File: src/rtl/unsigned_approx_mult_pipe_pkg.sv
// Shared definitions for the truncated-row approximate multiplier.
// Provides the parameter legality check and the C-term column mask.
package unsigned_approx_mult_pipe_pkg;

    // Widest operand supported. The column mask is sized to cover 2*MaxW columns.
    localparam int unsigned MaxW = 32;
    localparam int unsigned MaskBits = 2 * MaxW;

    typedef logic [MaskBits-1:0] col_mask_t;

    // Returns 1 when (w, t) is a supported configuration.
    function automatic bit params_legal(input int unsigned w, input int unsigned t);
        return (w >= 4) && (w <= MaxW) && (t < w);
    endfunction

    // Columns whose partial-product bits from the truncated rows are kept in C.
    // Rows i < t contribute to columns w-1 .. w+t-2.
    function automatic col_mask_t c_col_mask(input int unsigned w, input int unsigned t);
        col_mask_t m;
        m = '0;
        for (int unsigned k = 0; k < MaskBits; k++) begin
            if ((t > 0) && (k >= w - 1) && (k <= w + t - 2)) begin
                m[k] = 1'b1;
            end
        end
        return m;
    endfunction

endpackage

File: src/rtl/unsigned_approx_mult_pipe_if.sv
// Operand/result handshake bundle for the approximate multiplier pipeline.
interface unsigned_approx_mult_pipe_if #(
    parameter int unsigned W = 8
);
    logic           flush;
    logic           in_valid;
    logic           in_ready;
    logic [W-1:0]   x;
    logic [W-1:0]   y;
    logic           approx_en;
    logic           out_valid;
    logic           out_ready;
    logic [2*W-1:0] z;
    logic           z_approx;

    // Producer/consumer side (drives operands, accepts results).
    modport master (
        output flush, in_valid, x, y, approx_en, out_ready,
        input  in_ready, out_valid, z, z_approx
    );

    // Multiplier side.
    modport slave (
        input  flush, in_valid, x, y, approx_en, out_ready,
        output in_ready, out_valid, z, z_approx
    );
endinterface

File: src/rtl/unsigned_approx_mult_pipe_approx_pp_trunc.sv
// Combinational partial-product stage: produces the (possibly truncated) main
// product and the C correction term. In exact mode C is zero and the main
// product is the full x*y.
module approx_pp_trunc
    import unsigned_approx_mult_pipe_pkg::*;
#(
    parameter int unsigned W = 8,
    parameter int unsigned T = 2
) (
    input  logic [W-1:0]   x,
    input  logic [W-1:0]   y,
    input  logic           approx_en,
    output logic [2*W-1:0] trunc_prod,
    output logic [2*W-1:0] c_term
);
    localparam int unsigned PW = 2 * W;
    localparam col_mask_t   CMask = c_col_mask(W, T);

    logic [PW-1:0] full_prod;
    logic [PW-1:0] upper_prod;
    logic [PW-1:0] c_sum;

    // Main product: full, or only rows T..W-1 shifted back into place.
    always_comb begin
        full_prod  = PW'(x) * PW'(y);
        upper_prod = (PW'(y) * PW'(x >> T)) << T;
        trunc_prod = approx_en ? upper_prod : full_prod;
    end

    // C term: surviving partial-product bits of the dropped rows, summed exactly.
    always_comb begin
        c_sum = '0;
        for (int i = 0; i < int'(T); i++) begin
            for (int j = 0; j < int'(W); j++) begin
                if (CMask[i+j]) begin
                    c_sum = c_sum + (PW'(x[i] & y[j]) << (i + j));
                end
            end
        end
        c_term = approx_en ? c_sum : '0;
    end

endmodule

File: src/rtl/unsigned_approx_mult_pipe.sv
// Two-stage valid/ready pipeline around the approximate multiplier.
// S1 holds the main product and C; S2 holds the final sum z and its mode flag.
module unsigned_approx_mult_pipe
    import unsigned_approx_mult_pipe_pkg::*;
#(
    parameter int unsigned W = 8,
    parameter int unsigned T = 2
) (
    input logic                           clk,
    input logic                           rst_n,
    unsigned_approx_mult_pipe_if.slave    bus
);
    localparam int unsigned PW = 2 * W;

    if (!params_legal(W, T)) begin : g_bad_params
        $error("unsigned_approx_mult_pipe: illegal W/T combination");
    end

    logic [PW-1:0] trunc_prod;
    logic [PW-1:0] c_term;

    logic          s1_valid;
    logic [PW-1:0] s1_trunc;
    logic [PW-1:0] s1_c;
    logic          s1_approx;

    logic          s2_valid;
    logic [PW-1:0] z_q;
    logic          z_approx_q;

    logic          s1_ready;
    logic          s2_ready;
    logic          accept;

    approx_pp_trunc #(
        .W (W),
        .T (T)
    ) u_pp (
        .x          (bus.x),
        .y          (bus.y),
        .approx_en  (bus.approx_en),
        .trunc_prod (trunc_prod),
        .c_term     (c_term)
    );

    // Stage enables; in_ready is gated by reset and flush but never by in_valid.
    always_comb begin
        s2_ready     = !s2_valid || bus.out_ready;
        s1_ready     = !s1_valid || s2_ready;
        bus.in_ready = s1_ready && !bus.flush && rst_n;
        accept       = bus.in_valid && bus.in_ready;
    end

    // Control and output registers; flush clears valids and wins over a transfer.
    always_ff @(posedge clk) begin
        if (!rst_n) begin
            s1_valid   <= 1'b0;
            s2_valid   <= 1'b0;
            z_q        <= '0;
            z_approx_q <= 1'b0;
        end else if (bus.flush) begin
            s1_valid <= 1'b0;
            s2_valid <= 1'b0;
        end else begin
            if (s1_ready) begin
                s1_valid <= accept;
            end
            if (s2_ready) begin
                s2_valid <= s1_valid;
                if (s1_valid) begin
                    z_q        <= s1_trunc + s1_c;
                    z_approx_q <= s1_approx;
                end
            end
        end
    end

    // S1 datapath registers load only on an accepted transfer.
    always_ff @(posedge clk) begin
        if (accept) begin
            s1_trunc  <= trunc_prod;
            s1_c      <= c_term;
            s1_approx <= bus.approx_en;
        end
    end

    assign bus.out_valid = s2_valid;
    assign bus.z         = z_q;
    assign bus.z_approx  = z_approx_q;

endmodule

File: src/flat_wrapper.sv
// flat-port wrapper written by rule: the top's interface ports become plain ports
module unsigned_approx_mult_pipe_flat import unsigned_approx_mult_pipe_pkg::*;
#(
    parameter int unsigned W = 8,
    parameter int unsigned T = 2
)
  (clk, rst_n, bus_flush, bus_in_valid, bus_x, bus_y, bus_approx_en, bus_out_ready, bus_in_ready, bus_out_valid, bus_z, bus_z_approx);
  unsigned_approx_mult_pipe_if #(.W(W)) bus_i ();
  input logic clk;
  input logic rst_n;
  input wire logic [$bits(bus_i.flush)-1:0] bus_flush;
  input wire logic [$bits(bus_i.in_valid)-1:0] bus_in_valid;
  input wire logic [$bits(bus_i.x)-1:0] bus_x;
  input wire logic [$bits(bus_i.y)-1:0] bus_y;
  input wire logic [$bits(bus_i.approx_en)-1:0] bus_approx_en;
  input wire logic [$bits(bus_i.out_ready)-1:0] bus_out_ready;
  output wire logic [$bits(bus_i.in_ready)-1:0] bus_in_ready;
  output wire logic [$bits(bus_i.out_valid)-1:0] bus_out_valid;
  output wire logic [$bits(bus_i.z)-1:0] bus_z;
  output wire logic [$bits(bus_i.z_approx)-1:0] bus_z_approx;
  assign bus_i.flush = bus_flush;
  assign bus_i.in_valid = bus_in_valid;
  assign bus_i.x = bus_x;
  assign bus_i.y = bus_y;
  assign bus_i.approx_en = bus_approx_en;
  assign bus_i.out_ready = bus_out_ready;
  assign bus_in_ready = bus_i.in_ready;
  assign bus_out_valid = bus_i.out_valid;
  assign bus_z = bus_i.z;
  assign bus_z_approx = bus_i.z_approx;
  unsigned_approx_mult_pipe #(.W(W), .T(T)) u_core (.clk(clk), .rst_n(rst_n), .bus(bus_i));
endmodule
File: config.mk
export PLATFORM = asap7
export DESIGN_NAME = unsigned_approx_mult_pipe_flat
export DESIGN_NICKNAME = d
export VERILOG_FILES = /design/src/rtl/unsigned_approx_mult_pipe_pkg.sv /design/src/rtl/unsigned_approx_mult_pipe_if.sv /design/src/rtl/unsigned_approx_mult_pipe_approx_pp_trunc.sv /design/src/rtl/unsigned_approx_mult_pipe.sv /design/src/flat_wrapper.sv
export SDC_FILE = /design/constraint.sdc
export NUM_CORES = 1
export LEC_CHECK = 0
export BUFFER_PORTS_ARGS = -buffer_cell BUFx2_ASAP7_75t_R
export CAP_MARGIN = 30
export CORE_ASPECT_RATIO = 0.75
export CORE_MARGIN = 0.5
export CORE_UTILIZATION = 55
export CORNER = TC
export CTS_CLUSTER_DIAMETER = 50
export DETAILED_ROUTE_END_ITERATION = 10
export GPL_ROUTABILITY_DRIVEN = 0
export PLACE_DENSITY_LB_ADDON = 0.3
export SYNTH_ARGS = -nofsm -noshare
export SYNTH_HDL_FRONTEND = slang
export SYNTH_HIERARCHICAL = 1
export SYNTH_MINIMUM_KEEP_SIZE = 0
export SYNTH_SLANG_ARGS = --single-unit
File: constraint.sdc
# times in ps, capacitances in fF
create_clock -name clk -period 990 [get_ports clk]
set_clock_uncertainty 15 [all_clocks]
set_input_delay 198 -clock clk [delete_from_list [all_inputs] [get_ports clk]]
set_output_delay 198 -clock clk [all_outputs]
set_load 2 [all_outputs]
### Yosys cells after proc, flatten, opt, wreduce, memory -nomap -nowiden

Index checks and enable logic that the tools add are counted.

* add/subtract/negate cells: 3
* multiply operators: 2
* mux-type cells: 1
* bitwise operators: 5
* reduce and logical (&&, ||, !) cells: 10

Operators by type and width (number)
* $add A16 B16 Y16: 2
* $mul A8 B8 Y16: 1
* $mux W16: 1
* $mul A8 B6 Y14: 1
* $add A8 B8 Y9: 1
* $and A1 B1 Y1: 3
* $logic_and A1 B1 Y1: 3
* $logic_not A1 Y1: 3
* $reduce_and A3 Y1: 1
* $logic_or A1 B1 Y1: 2
* $not A1 Y1: 2
* $reduce_or A2 Y1: 1

* bits in registers: 52
* output and inout bits: 19

### Longest topological paths before layout

Gate-level depths: netlist of run 1.

* word-level depth: 6
* mapped depth: 20
* depth with buffers taken out: 19

### Hierarchy

Netlist of run 1, hierarchy kept.

By module, submodules not included
* approx_pp_trunc: times used 1, cells each 473, area each 53.436 µm²
* unsigned_approx_mult_pipe: times used 1, cells each 323, area each 42.180 µm²

### Worst setup path before layout of run 1

Ideal clock, no wire load.

* path type: in2reg
* start: input bus_x[2]
* end: register u_core.s1_trunc[14]
* arrival: 815.7 ps
* required time: 969.2 ps
* setup slack: 153.5 ps
* stages on the path: 19
* path buffers: 1
* cells stage by stage: BUFx2 NAND2x1 FAx1 XOR2x2 FAx1 INVx1 FAx1 MAJx2 MAJx2 MAJx2 INVx1 MAJx2 OA211x2 AOI211x1 FAx1 XOR2x2 OAI21x1 OR4x1 AO21x1

* word-level cells in the longest chain between the ends: 2
* elaborated cells on any way between the ends: 3

Ends and longest elaborated chain
* from (decl): RTL line flat_wrapper.sv:13 `input wire logic [$bits(bus_i.x)-1:0] bus_x;`
* $mul A8 B8 Y16 / $mul A8 B6 Y14 (equally long branches): RTL line unsigned_approx_mult_pipe_approx_pp_trunc.sv:25, unsigned_approx_mult_pipe_approx_pp_trunc.sv:26
* $mux W16 *: RTL line unsigned_approx_mult_pipe_approx_pp_trunc.sv:27 `trunc_prod = approx_en ? upper_prod : full_prod;`
* net u_core.trunc_prod[14]: RTL line unsigned_approx_mult_pipe.sv:19 `logic [PW-1:0] trunc_prod;`
* to (signal assigned): RTL line unsigned_approx_mult_pipe.sv:81 `s1_trunc <= trunc_prod;`
* to (decl): RTL line unsigned_approx_mult_pipe.sv:23 `logic [PW-1:0] s1_trunc;`

Mark *: on every way through the listed nets, which the timed path passes. The rest lies on a longest branch.
A chain may end at the register's enable or synchronous reset.

### Worst setup path in the final report of run 1

Same ends and word-level chain as after synthesis.

==> reports/qor.log, run 1 <==
qor: clock_network.cts_inserted_buffers 5
qor: power_and_ir_drop.p_switching 0.179 mW
qor: route.post-route-drc-count 0
qor: power_and_ir_drop.internal_power 0.271 mW
qor: floorplan.die-height 12.4 µm
qor: floorplan.floorplan.die_area 201 µm²
qor: power_and_ir_drop.power_frac_seq 0.219
qor: timing.totalNegativeSetupSlack 0 ps
qor: power_and_ir_drop.p_clk_frac 0.096
qor: timing.achievable-frequency 1210 MHz
qor: global_routing.via_count_of_the_first_global_routing_pass 6037
qor: hold_path.min-delay-path-class flop to flop
qor: synth.ys_seq_area_frac 0.159
qor: floorplan.rows 42
qor: power_and_ir_drop.design_power_total 0.449 mW
qor: place.dp.cells 880
qor: power_and_ir_drop.pwr_density_cell 4570 nW/µm²
qor: setup_path.critPathSlowestCell FAx1
qor: route.dr.first_iter.drc_count 106
qor: synth.synthesis.area_per_instance 0.120 µm²
qor: clock_network.post_cts_resized 0
qor: cells_and_area.finish.instance_area 98.3 µm²
qor: synth.yosys_warnings 34
qor: clock_network.cts_root_buf BUFx4
qor: floorplan.die_w 16.2 µm
qor: synth.synthMostInstantiatedCell INVx1
qor: cells_and_area.multi_input_comb_area 72.2 µm²
qor: setup_path.critical-path-max-stage-delay 104 ps
qor: setup_path.timing.critical_path.required 1032 ps
qor: route.drt_pre_antenna_iters 3
qor: floorplan.placeableCoreArea 172 µm²
qor: power_and_ir_drop.comb_power_share 0.685
qor: route.post_drt_wl_per_cell 1.76 µm
qor: floorplan.initial_utilization 0.556
qor: flow_run.max_cap_viol_count 0
qor: synth.synth_area_leader_cell DFFHQNx1
qor: global_routing.wire_length_of_the_first_global_routing_pass 2680 µm
qor: timing.slew_headroom 0.329
qor: synth.synth.lib_cells_used.distinct 42
qor: synth.postSynth.asyncResetShare 0
qor: cells_and_area.drive_gt1_frac 0.437
qor: setup_path.path_class input port to flop
qor: clock_network.cts_tree built
qor: global_routing.grt_max_degree 67
qor: cells_and_area.fillers 882
qor: power_and_ir_drop.switching_share 0.398
qor: setup_path.worst_setup_path_end_kind flop
qor: synth.yosys-top-cells-count INVx1 (87), XNOR2x2 (62), AND2x2 (61)
qor: place.hpwl 1300 µm
qor: clock_network.clkTransAtPathRegs 27 ps
qor: cells_and_area.nets 865
qor: synth.post_synth_main_area_contributors DFFHQNx1 (16%), XNOR2x2 (10%), FAx1 (8.5%), XOR2x2 (6.5%), MAJx2 (6.0%)
qor: timing.timing.final.hold_violations 0
qor: cells_and_area.area_delta_synth_final 2.81%
qor: cells_and_area.seqCellArea 15.2 µm²
qor: clock_network.post-cts-setup-buffer-count 0
qor: global_routing.combined_global_route_utilization_of_all_metal_layers 0.0993
qor: place.placement.cell_area 97.1 µm²
qor: clock_network.clock_latency 60 ps
qor: route.routed-via-count 6275
qor: cells_and_area.stdcell_count 887
qor: cells_and_area.antennaDiodeCount 0
qor: synth.post_synth_instance_area 95.6 µm²
qor: setup_path.critical_path.max_fanout 11
qor: route.route.final.wire_length 1560 µm
qor: synth.yosys_most_used_dff DFFHQNx1
qor: timing.timing.final.crit_share 0.838
qor: synth.synth_seq_cells 52
qor: clock_network.htree_num_levels 2
qor: status.outcome finished clean
qor: route.antenna_violating_nets_left 0
qor: clock_network.cts_hold_repair.buffers 0
qor: setup_path.crit_path_launch_type input port
qor: setup_path.critPathArrivalTime 872 ps
qor: synth.number_of_standard_cells_after_synthesis 796
qor: setup_path.crit_chain BUFx2 -> NAND2x1 -> FAx1 -> XOR2x2 -> FAx1 -> INVx1 -> FAx1 -> MAJx2 -> MAJx2 -> MAJx2 -> INVx1 -> MAJx2 -> OA211x2 -> AOI211x1 -> FAx1 -> XOR2x2 -> OAI21x1 -> OR4x1 -> AO21x1
qor: route.vias_per_cell 7.07
qor: timing.unrepaired_setup_endpoints_after_global_routing false
qor: synth.netlist.area_leader.share 0.159
qor: global_routing.global_route.overflow_total 0
qor: timing.slew_violations 0
qor: place.buffer_ports.inserted 40
qor: timing.max_slew.worst_pin.slew 215 ps
qor: clock_network.max-clock-path-buffers 2
qor: clock_network.cts.sinks 52
qor: timing.finalCriticalPeriod 830 ps
qor: timing.finalSetupViolations 0
qor: floorplan.boundaryPins 41
qor: power_and_ir_drop.ir_worst_vdd 0.00166 V
qor: power_and_ir_drop.leakagePower 79.2 nW
==> cell families after synthesis <==
family / Yosys count / share of synthesized area
AOI/OAI and AO/OA: 159 / 0.185
xor gates and xnor gates: 112 / 0.190
adders and majority gates: 84 / 0.146
buffers and inverters: 140 / 0.0863
DFF: 52 / 0.159
other: 1 / 0.000457
and+or+nand+nor: 248 / 0.234
==> state kept, by name (all words and copies together), names as in the netlist <==
signal / count
u_core/bus.z: 16
u_core/s1_valid: 1
u_core/s1_c: 16
u_core/s1_trunc: 16
u_core/bus.out_valid: 1
u_core/bus.z_approx: 1
u_core/s1_approx: 1
==> per-layer routing <==
metal	GRT usage	vias to the layer above	share of wire	wire length, µm
M7	0	-	0	0
M6	0	0	0	0
M5	0.0125	0	0.017	27
M4	0.0191	49	0.060	94
M3	0.212	278	0.51	802
M2	0.233	3462	0.41	639
M1	-	2486	-	-
==> critical path: cells and delay by family <==
kind | cells | cell delay [ps]
adder cells (fa/ha/maj) | 8 | 350
XOR/XNOR | 2 | 95
AO/OA/AOI/OAI | 4 | 88
AND/OR/NAND/NOR | 2 | 71
buffers and inverters | 3 | 64
==> through the flow <==
step	utilization	hold WS, ps	setup WS [ps]
2_1_floorplan	-	52.0	153
3_3_place_gp	0.565	54.6	116
3_5_place_dp	0.565	54.8	98.9
4_1_cts	0.571	55.3	163
5_1_grt	0.571	58.6	136
6_report	0.571	54.4	160
==> power by group through the flow <==
stage          clock network (mW)  logic, mW  registers [mW]
3_3_place_gp                    0      0.304           0.101
3_5_place_dp                    0      0.308           0.101
2_1_floorplan                   0      0.292          0.0964
4_1_cts                    0.0435      0.308          0.0984
5_1_grt                    0.0451      0.322          0.0998
6_report                   0.0431      0.308          0.0983
==> worst paths after layout <==
path	cells past startpoint	end	start	slack [ps]
max	19	u_core/s1_trunc[14]$_DFFE_PP_	bus_x[2]	160
min	2	u_core/bus.z[11]$_SDFFE_PN0P_	u_core/bus.z[11]$_SDFFE_PN0P_	54
max reg2reg	8	u_core/bus.z[14]$_SDFFE_PN0P_	u_core/s1_trunc[0]$_DFFE_PP_	641
min reg2reg	2	u_core/bus.z[11]$_SDFFE_PN0P_	u_core/bus.z[11]$_SDFFE_PN0P_	54
==> final cells by class <==
| cell class | instances | area share |
|---|---|---|
| clock buffers | 7 | 0.0117 |
| multi-input cells | 603 | 0.734 |
| repair buffers | 41 | 0.0306 |
| inverters | 87 | 0.0387 |
| flip-flops and latches | 52 | 0.154 |
| well taps | 84 | 0.0249 |
| tie cells | 13 | 0.00578 |
==> layout by cell type, fill, tap and decap left out, types with 2 or more instances in the layout <==
cell      count
FAx1         40
AO21x1       57
NOR2x1       53
OA31x2        4
OA222x2       2
AOI22x1       2
AND5x1        2
TIELOx1      13
AO32x1        5
AOI21x1       6
AND2x4        3
BUFx2        40
XNOR2x2      62
AND3x1       19
OA22x2        6
XNOR2x1      11
BUFx4         5
OR4x1         6
AOI211x1      2
AND2x2       61
OR2x2        26
OAI22x1       2
OAI21x1      16
OA211x2      24
AND4x1        9
OA21x2       28
NAND2x1      52
MAJx2        44
INVx1        87
OR3x1        13
XOR2x2       39
AO221x1       2
DFFHQNx1     52
(Power assumes the default switching activity.)
==> inputs of run 2 (changes only) <==
==> constraint.sdc (replaced) <==
# times in ps, capacitances in fF
create_clock -name clk -period 840 [get_ports clk]
set_clock_uncertainty 15 [all_clocks]
set_input_delay 168 -clock clk [delete_from_list [all_inputs] [get_ports clk]]
set_output_delay 168 -clock clk [all_outputs]
set_load 2 [all_outputs]
==> reports/qor.log, run 2 (synthesis results as in run 1) <==
qor: setup_path.timing.critical_path.required 881 ps
qor: clock_network.cts_inserted_buffers 5
qor: route.dr.first_iter.drc_count 73
qor: place.hpwl 1320 µm
qor: clock_network.max-clock-path-buffers 2
qor: global_routing.combined_global_route_utilization_of_all_metal_layers 0.0971
qor: floorplan.die-height 12.4 µm
qor: setup_path.path_class input port to flop
qor: place.dp.cells 888
qor: cells_and_area.multi_input_comb_area 72.2 µm²
qor: hold_path.min-delay-path-class flop to flop
qor: route.post_drt_wl_per_cell 1.73 µm
qor: status.outcome finished clean
qor: timing.finalCriticalPeriod 763 ps
qor: timing.finalSetupViolations 0
qor: timing.final.setup.worst_slack 77.0 ps
qor: clock_network.cts.sinks 52
qor: floorplan.initial_utilization 0.556
qor: cells_and_area.antennaDiodeCount 0
qor: route.vias_per_cell 7.01
qor: clock_network.clkTransAtPathRegs 28 ps
qor: floorplan.placeableCoreArea 172 µm²
qor: floorplan.rows 42
qor: cells_and_area.nets 873
qor: timing.timing.final.crit_share 0.908
qor: cells_and_area.finish.utilization 0.575
qor: timing.totalNegativeSetupSlack 0 ps
qor: timing.timing.final.hold_violations 0
qor: clock_network.post_cts_resized 0
qor: timing.achievable-frequency 1310 MHz
qor: route.routed-via-count 6281
qor: place.dpl_worst_slack 17.5 ps
qor: clock_network.post-cts-setup-buffer-count 0
qor: route.wire_length_on_m2 647 µm
qor: route.antenna_violating_nets_left 0
qor: route.drt_pre_antenna_iters 4
qor: timing.slew_violations 0
qor: clock_network.cts_tree built
qor: route.post-route-drc-count 0
qor: timing.slew_headroom 0.385
qor: cells_and_area.drive_gt1_frac 0.443
qor: setup_path.crit_path_launch_type input port
qor: floorplan.floorplan.die_area 201 µm²
qor: cells_and_area.fillers 929
qor: timing.finalHoldWorstSlack 53.6 ps
qor: cells_and_area.most_frequent_standard_cell_in_the_layout_excluding_fill_and_tap_cells INVx1
qor: floorplan.die_w 16.2 µm
qor: global_routing.wire_length_of_the_first_global_routing_pass 2620 µm
qor: power_and_ir_drop.leakagePower 80.0 nW
qor: timing.max_slew.worst_pin.slew 197 ps
qor: route.total_m4_wirelength_after_detailed_routing 94 µm
qor: timing.unrepaired_setup_endpoints_after_global_routing false
qor: cells_and_area.area_delta_synth_final 3.52%
qor: route.route.final.wire_length 1550 µm
qor: floorplan.boundaryPins 41
qor: setup_path.critical_path.max_fanout 11
qor: power_and_ir_drop.ir_worst_vdd 0.00201 V
qor: cells_and_area.stdcell_count 896
qor: global_routing.global_route.overflow_total 0
qor: global_routing.via_count_of_the_first_global_routing_pass 5959
qor: setup_path.worst_setup_path_end_kind flop
qor: clock_network.htree_num_levels 2
qor: clock_network.clock_latency 59 ps
qor: route.route.m3.wl 781 µm
qor: clock_network.cts_hold_repair.buffers 0
qor: power_and_ir_drop.pwr_density_cell 5340 nW/µm²
qor: clock_network.cts_root_buf BUFx4
qor: place.buffer_ports.inserted 40
qor: global_routing.grt_max_degree 58
qor: cells_and_area.most-common-layout-cells INVx1 (87), XNOR2x2 (62), AND2x2 (61)
qor: cells_and_area.seqCellArea 15.2 µm²
qor: flow_run.max_cap_viol_count 0
qor: setup_path.critPathArrivalTime 804 ps
-- run 2: cell count changes in the layout (fill, tap and decap cells not counted) --
| cell | delta |
|---|---|
| BUFx3 | +8 |
| BUFx10 | -1 |
| BUFx4f | +1 |
| BUFx2 | +1 |
-- run 2: per-layer routing --
metal / vias up / global-route usage / part of all wire
M1: 2504 / - / -
M2: 3482 / 0.236 / 0.42
M3: 251 / 0.203 / 0.50
M4: 44 / 0.0139 / 0.061
M5: 0 / 0.0136 / 0.019
M6: 0 / 0 / 0
M7: - / 0 / 0
-- run 2: worst max-delay path, cell delays in order --
cell,delay (ps)
BUFx2,31
AND2x2,37
FAx1,43
INVx1,22
FAx1,42
INVx1,19
FAx1,44
INVx1,22
FAx1,95
MAJx2,55
MAJx2,30
MAJx2,34
MAJx2,32
OA222x2,39
OR3x1,30
OA211x2,35
AO21x1,22
-- run 2: cell type report --
| class | count | area share |
|---|---|---|
| inverters | 87 | 0.0384 |
| repair buffers | 49 | 0.0374 |
| tie cells | 13 | 0.00574 |
| flip-flops and latches | 52 | 0.153 |
| clock buffers | 8 | 0.0115 |
| multi-input cells | 603 | 0.729 |
| well taps | 84 | 0.0247 |
-- run 2: path summary, 6_finish.rpt --
check                                                  startpoint                            end  slack [ps]  depth (start not counted)
worst max-delay path                                     bus_x[2]  u_core/s1_trunc[12]$_DFFE_PP_          77                         17
worst min-delay path                u_core/bus.z[11]$_SDFFE_PN0P_  u_core/bus.z[11]$_SDFFE_PN0P_          54                          2
worst max register to register  u_core/bus.out_valid$_SDFFE_PP0P_       u_core/s1_c[5]$_DFFE_PP_         478                          6
worst min register to register      u_core/bus.z[11]$_SDFFE_PN0P_  u_core/bus.z[11]$_SDFFE_PN0P_          54                          2
-- run 2: power breakdown --
part,internal (mW),switching [mW],total [mW]
clock,0.0260,0.0232,0.0492
combinational,0.198,0.166,0.364
sequential,0.0952,0.0208,0.116
-- run 2: stage by stage --
step | instance area, µm² | total power [mW]
2_1_floorplan | 96.1 | 0.458
3_3_place_gp | 97.8 | 0.480
3_5_place_dp | 97.8 | 0.483
4_1_cts | 99.0 | 0.531
5_1_grt | 99.0 | 0.551
6_report | 99.0 | 0.529
==> inputs of run 3 (changes only) <==
--- a/config.mk
+++ b/config.mk
@@ -7,13 +7,13 @@
 export LEC_CHECK = 0
 export BUFFER_PORTS_ARGS = -buffer_cell BUFx2_ASAP7_75t_R
 export CAP_MARGIN = 30
-export CORE_ASPECT_RATIO = 0.75
 export CORE_MARGIN = 0.5
 export CORE_UTILIZATION = 55
 export CORNER = TC
 export CTS_CLUSTER_DIAMETER = 50
 export DETAILED_ROUTE_END_ITERATION = 10
 export GPL_ROUTABILITY_DRIVEN = 0
+export MAX_ROUTING_LAYER = M5
 export PLACE_DENSITY_LB_ADDON = 0.3
 export SYNTH_ARGS = -nofsm -noshare
 export SYNTH_HDL_FRONTEND = slang
==> reports/qor.log, run 3 (synthesis results as in run 1) <==
qor: timing.achievable-frequency 1310 MHz
qor: timing.timing.final.hold_violations 0
qor: floorplan.die-height 14.2 µm
qor: cells_and_area.finish.utilization 0.586
qor: setup_path.timing.critical_path.required 881 ps
qor: floorplan.initial_utilization 0.562
qor: route.post-route-drc-count 0
qor: global_routing.grt_util_m3 0.199
qor: setup_path.critical_path.max_fanout 9
qor: floorplan.floorplan.die_area 201 µm²
qor: place.placement.cell_area 98.1 µm²
qor: setup_path.path_class input port to flop
qor: route.post_drt_wl_per_cell 1.61 µm
qor: setup_path.critical_path_buf_inv_count 3
qor: clock_network.htree_num_levels 2
qor: status.outcome finished clean
qor: flow_run.max_cap_viol_count 0
qor: clock_network.cts.sinks 52
qor: timing.final.setup.worst_slack 77.5 ps
qor: global_routing.grt_util_m2 0.221
qor: setup_path.critical-path-max-stage-delay 95 ps
qor: setup_path.crit_chain BUFx2 -> AND2x2 -> XNOR2x2 -> XNOR2x2 -> FAx1 -> INVx1 -> FAx1 -> INVx1 -> FAx1 -> MAJx2 -> MAJx2 -> MAJx2 -> MAJx2 -> OA222x2 -> OR3x1 -> OA211x2 -> AO21x1
qor: timing.finalCriticalPeriod 762 ps
qor: timing.slew_headroom 0.355
qor: timing.unrepaired_setup_endpoints_after_global_routing false
qor: place.dpl_worst_slack 11.2 ps
qor: global_routing.wire_length_of_the_first_global_routing_pass 2510 µm
qor: clock_network.clkTransAtPathRegs 29 ps
qor: timing.timing.final.crit_share 0.908
qor: clock_network.cts_inserted_buffers 5
qor: place.buffer_ports.inserted 40
qor: route.vias_per_cell 6.72
qor: timing.finalHoldWorstSlack 54.1 ps
qor: floorplan.die_w 14.2 µm
qor: floorplan.boundaryPins 41
qor: cells_and_area.most_frequent_standard_cell_in_the_layout_excluding_fill_and_tap_cells INVx1
qor: floorplan.rows 48
qor: cells_and_area.seqCellArea 15.2 µm²
qor: power_and_ir_drop.pwr_density_cell 5410 nW/µm²
qor: route.drt_pre_antenna_iters 4
qor: setup_path.reg2reg_setup_slack 496 ps
qor: cells_and_area.finish.instance_area 99.6 µm²
qor: cells_and_area.multi_input_comb_area 72.2 µm²
qor: floorplan.placeableCoreArea 170 µm²
qor: clock_network.post_cts_resized 0
qor: clock_network.clock_latency 60 ps
qor: clock_network.cts_root_buf BUFx4
qor: route.routed-via-count 6096
qor: clock_network.cts_hold_repair.buffers 0
qor: global_routing.grt_max_degree 67
qor: timing.finalSetupViolations 0
qor: power_and_ir_drop.ir_worst_vdd 0.00201 V
qor: timing.slew_violations 0
qor: global_routing.global_route.overflow_total 0
qor: route.dr.first_iter.drc_count 164
qor: hold_path.min-delay-path-class flop to flop
qor: cells_and_area.nets 872
qor: cells_and_area.area_delta_synth_final 4.16%
qor: setup_path.crit_path_launch_type input port
qor: setup_path.worst_setup_path_end_kind flop
qor: global_routing.globalRoutem4Util 0.0102
qor: place.hpwl 1250 µm
qor: timing.max_slew.worst_pin.slew 207 ps
qor: power_and_ir_drop.leakagePower 80.5 nW
qor: global_routing.grt.busiest_layer M2
qor: global_routing.combined_global_route_utilization_of_all_metal_layers 0.120
qor: cells_and_area.drive_gt1_frac 0.443
qor: cells_and_area.stdcell_count 907
qor: global_routing.via_count_of_the_first_global_routing_pass 5809
qor: route.antenna_violating_nets_left 0
qor: clock_network.cts_tree built
qor: timing.totalNegativeSetupSlack 0 ps
qor: clock_network.post-cts-setup-buffer-count 0
qor: cells_and_area.most-common-layout-cells INVx1 (87), XNOR2x2 (62), AND2x2 (61)
qor: route.route.final.wire_length 1460 µm
qor: power_and_ir_drop.design_power_total 0.538 mW
qor: place.dp.cells 899
qor: setup_path.crit_path_top_cell_by_count MAJx2
qor: cells_and_area.fillers 920
qor: clock_network.max-clock-path-buffers 2
qor: setup_path.critPathSlowestCell FAx1
qor: setup_path.critPathArrivalTime 803 ps
qor: setup_path.critical_path.top_delay_family adder cells
qor: cells_and_area.antennaDiodeCount 0
[run 3: cell types whose count changed in the layout (fill, tap and decap cells not counted), sizes merged]
cell | previous run | this run
BUF | 57 | 55
INV | 87 | 88
[run 3: worst paths after layout]
| kind | startpoint | end | cells past startpoint |
|---|---|---|---|
| hold / removal | u_core/bus.z[11]$_SDFFE_PN0P_ | u_core/bus.z[11]$_SDFFE_PN0P_ | 2 |
| setup / recovery | bus_x[4] | u_core/s1_trunc[12]$_DFFE_PP_ | 17 |
| hold reg to reg | u_core/bus.z[11]$_SDFFE_PN0P_ | u_core/bus.z[11]$_SDFFE_PN0P_ | 2 |
| setup reg to reg | u_core/s1_trunc[0]$_DFFE_PP_ | u_core/bus.z[14]$_SDFFE_PN0P_ | 8 |
[run 3: routing by layer]
layer	wire, µm	part of all wire	up-vias
M7	0	0	-
M6	0	0	0
M5	13	0.0089	0
M4	87	0.060	11
M3	754	0.52	221
M2	606	0.41	3360
M1	-	-	2504
[run 3: cell type report]
| type | count | area share |
|---|---|---|
| multi-input cells | 603 | 0.724 |
| flip-flops and latches | 52 | 0.152 |
| inverters | 87 | 0.0382 |
| repair buffers | 48 | 0.0363 |
| well taps | 96 | 0.0281 |
| clock buffers | 7 | 0.0139 |
| tie cells | 13 | 0.00571 |
| clock inverters | 1 | 0.00102 |
[run 3: where the power goes]
group	internal [mW]	total [mW]	switching [mW]	leakage [nW]
clock network	0.0352	0.0602	0.0249	2.16
logic	0.198	0.362	0.165	66.6
registers	0.0952	0.116	0.0206	11.7
[run 3: tightest hold or removal path, delay by kind of cell, from the launching register on]
kind,cells,cell delay [ps]
AOI/OAI and AO/OA,1,12
DFF,1,58
and+or+nand+nor,1,16
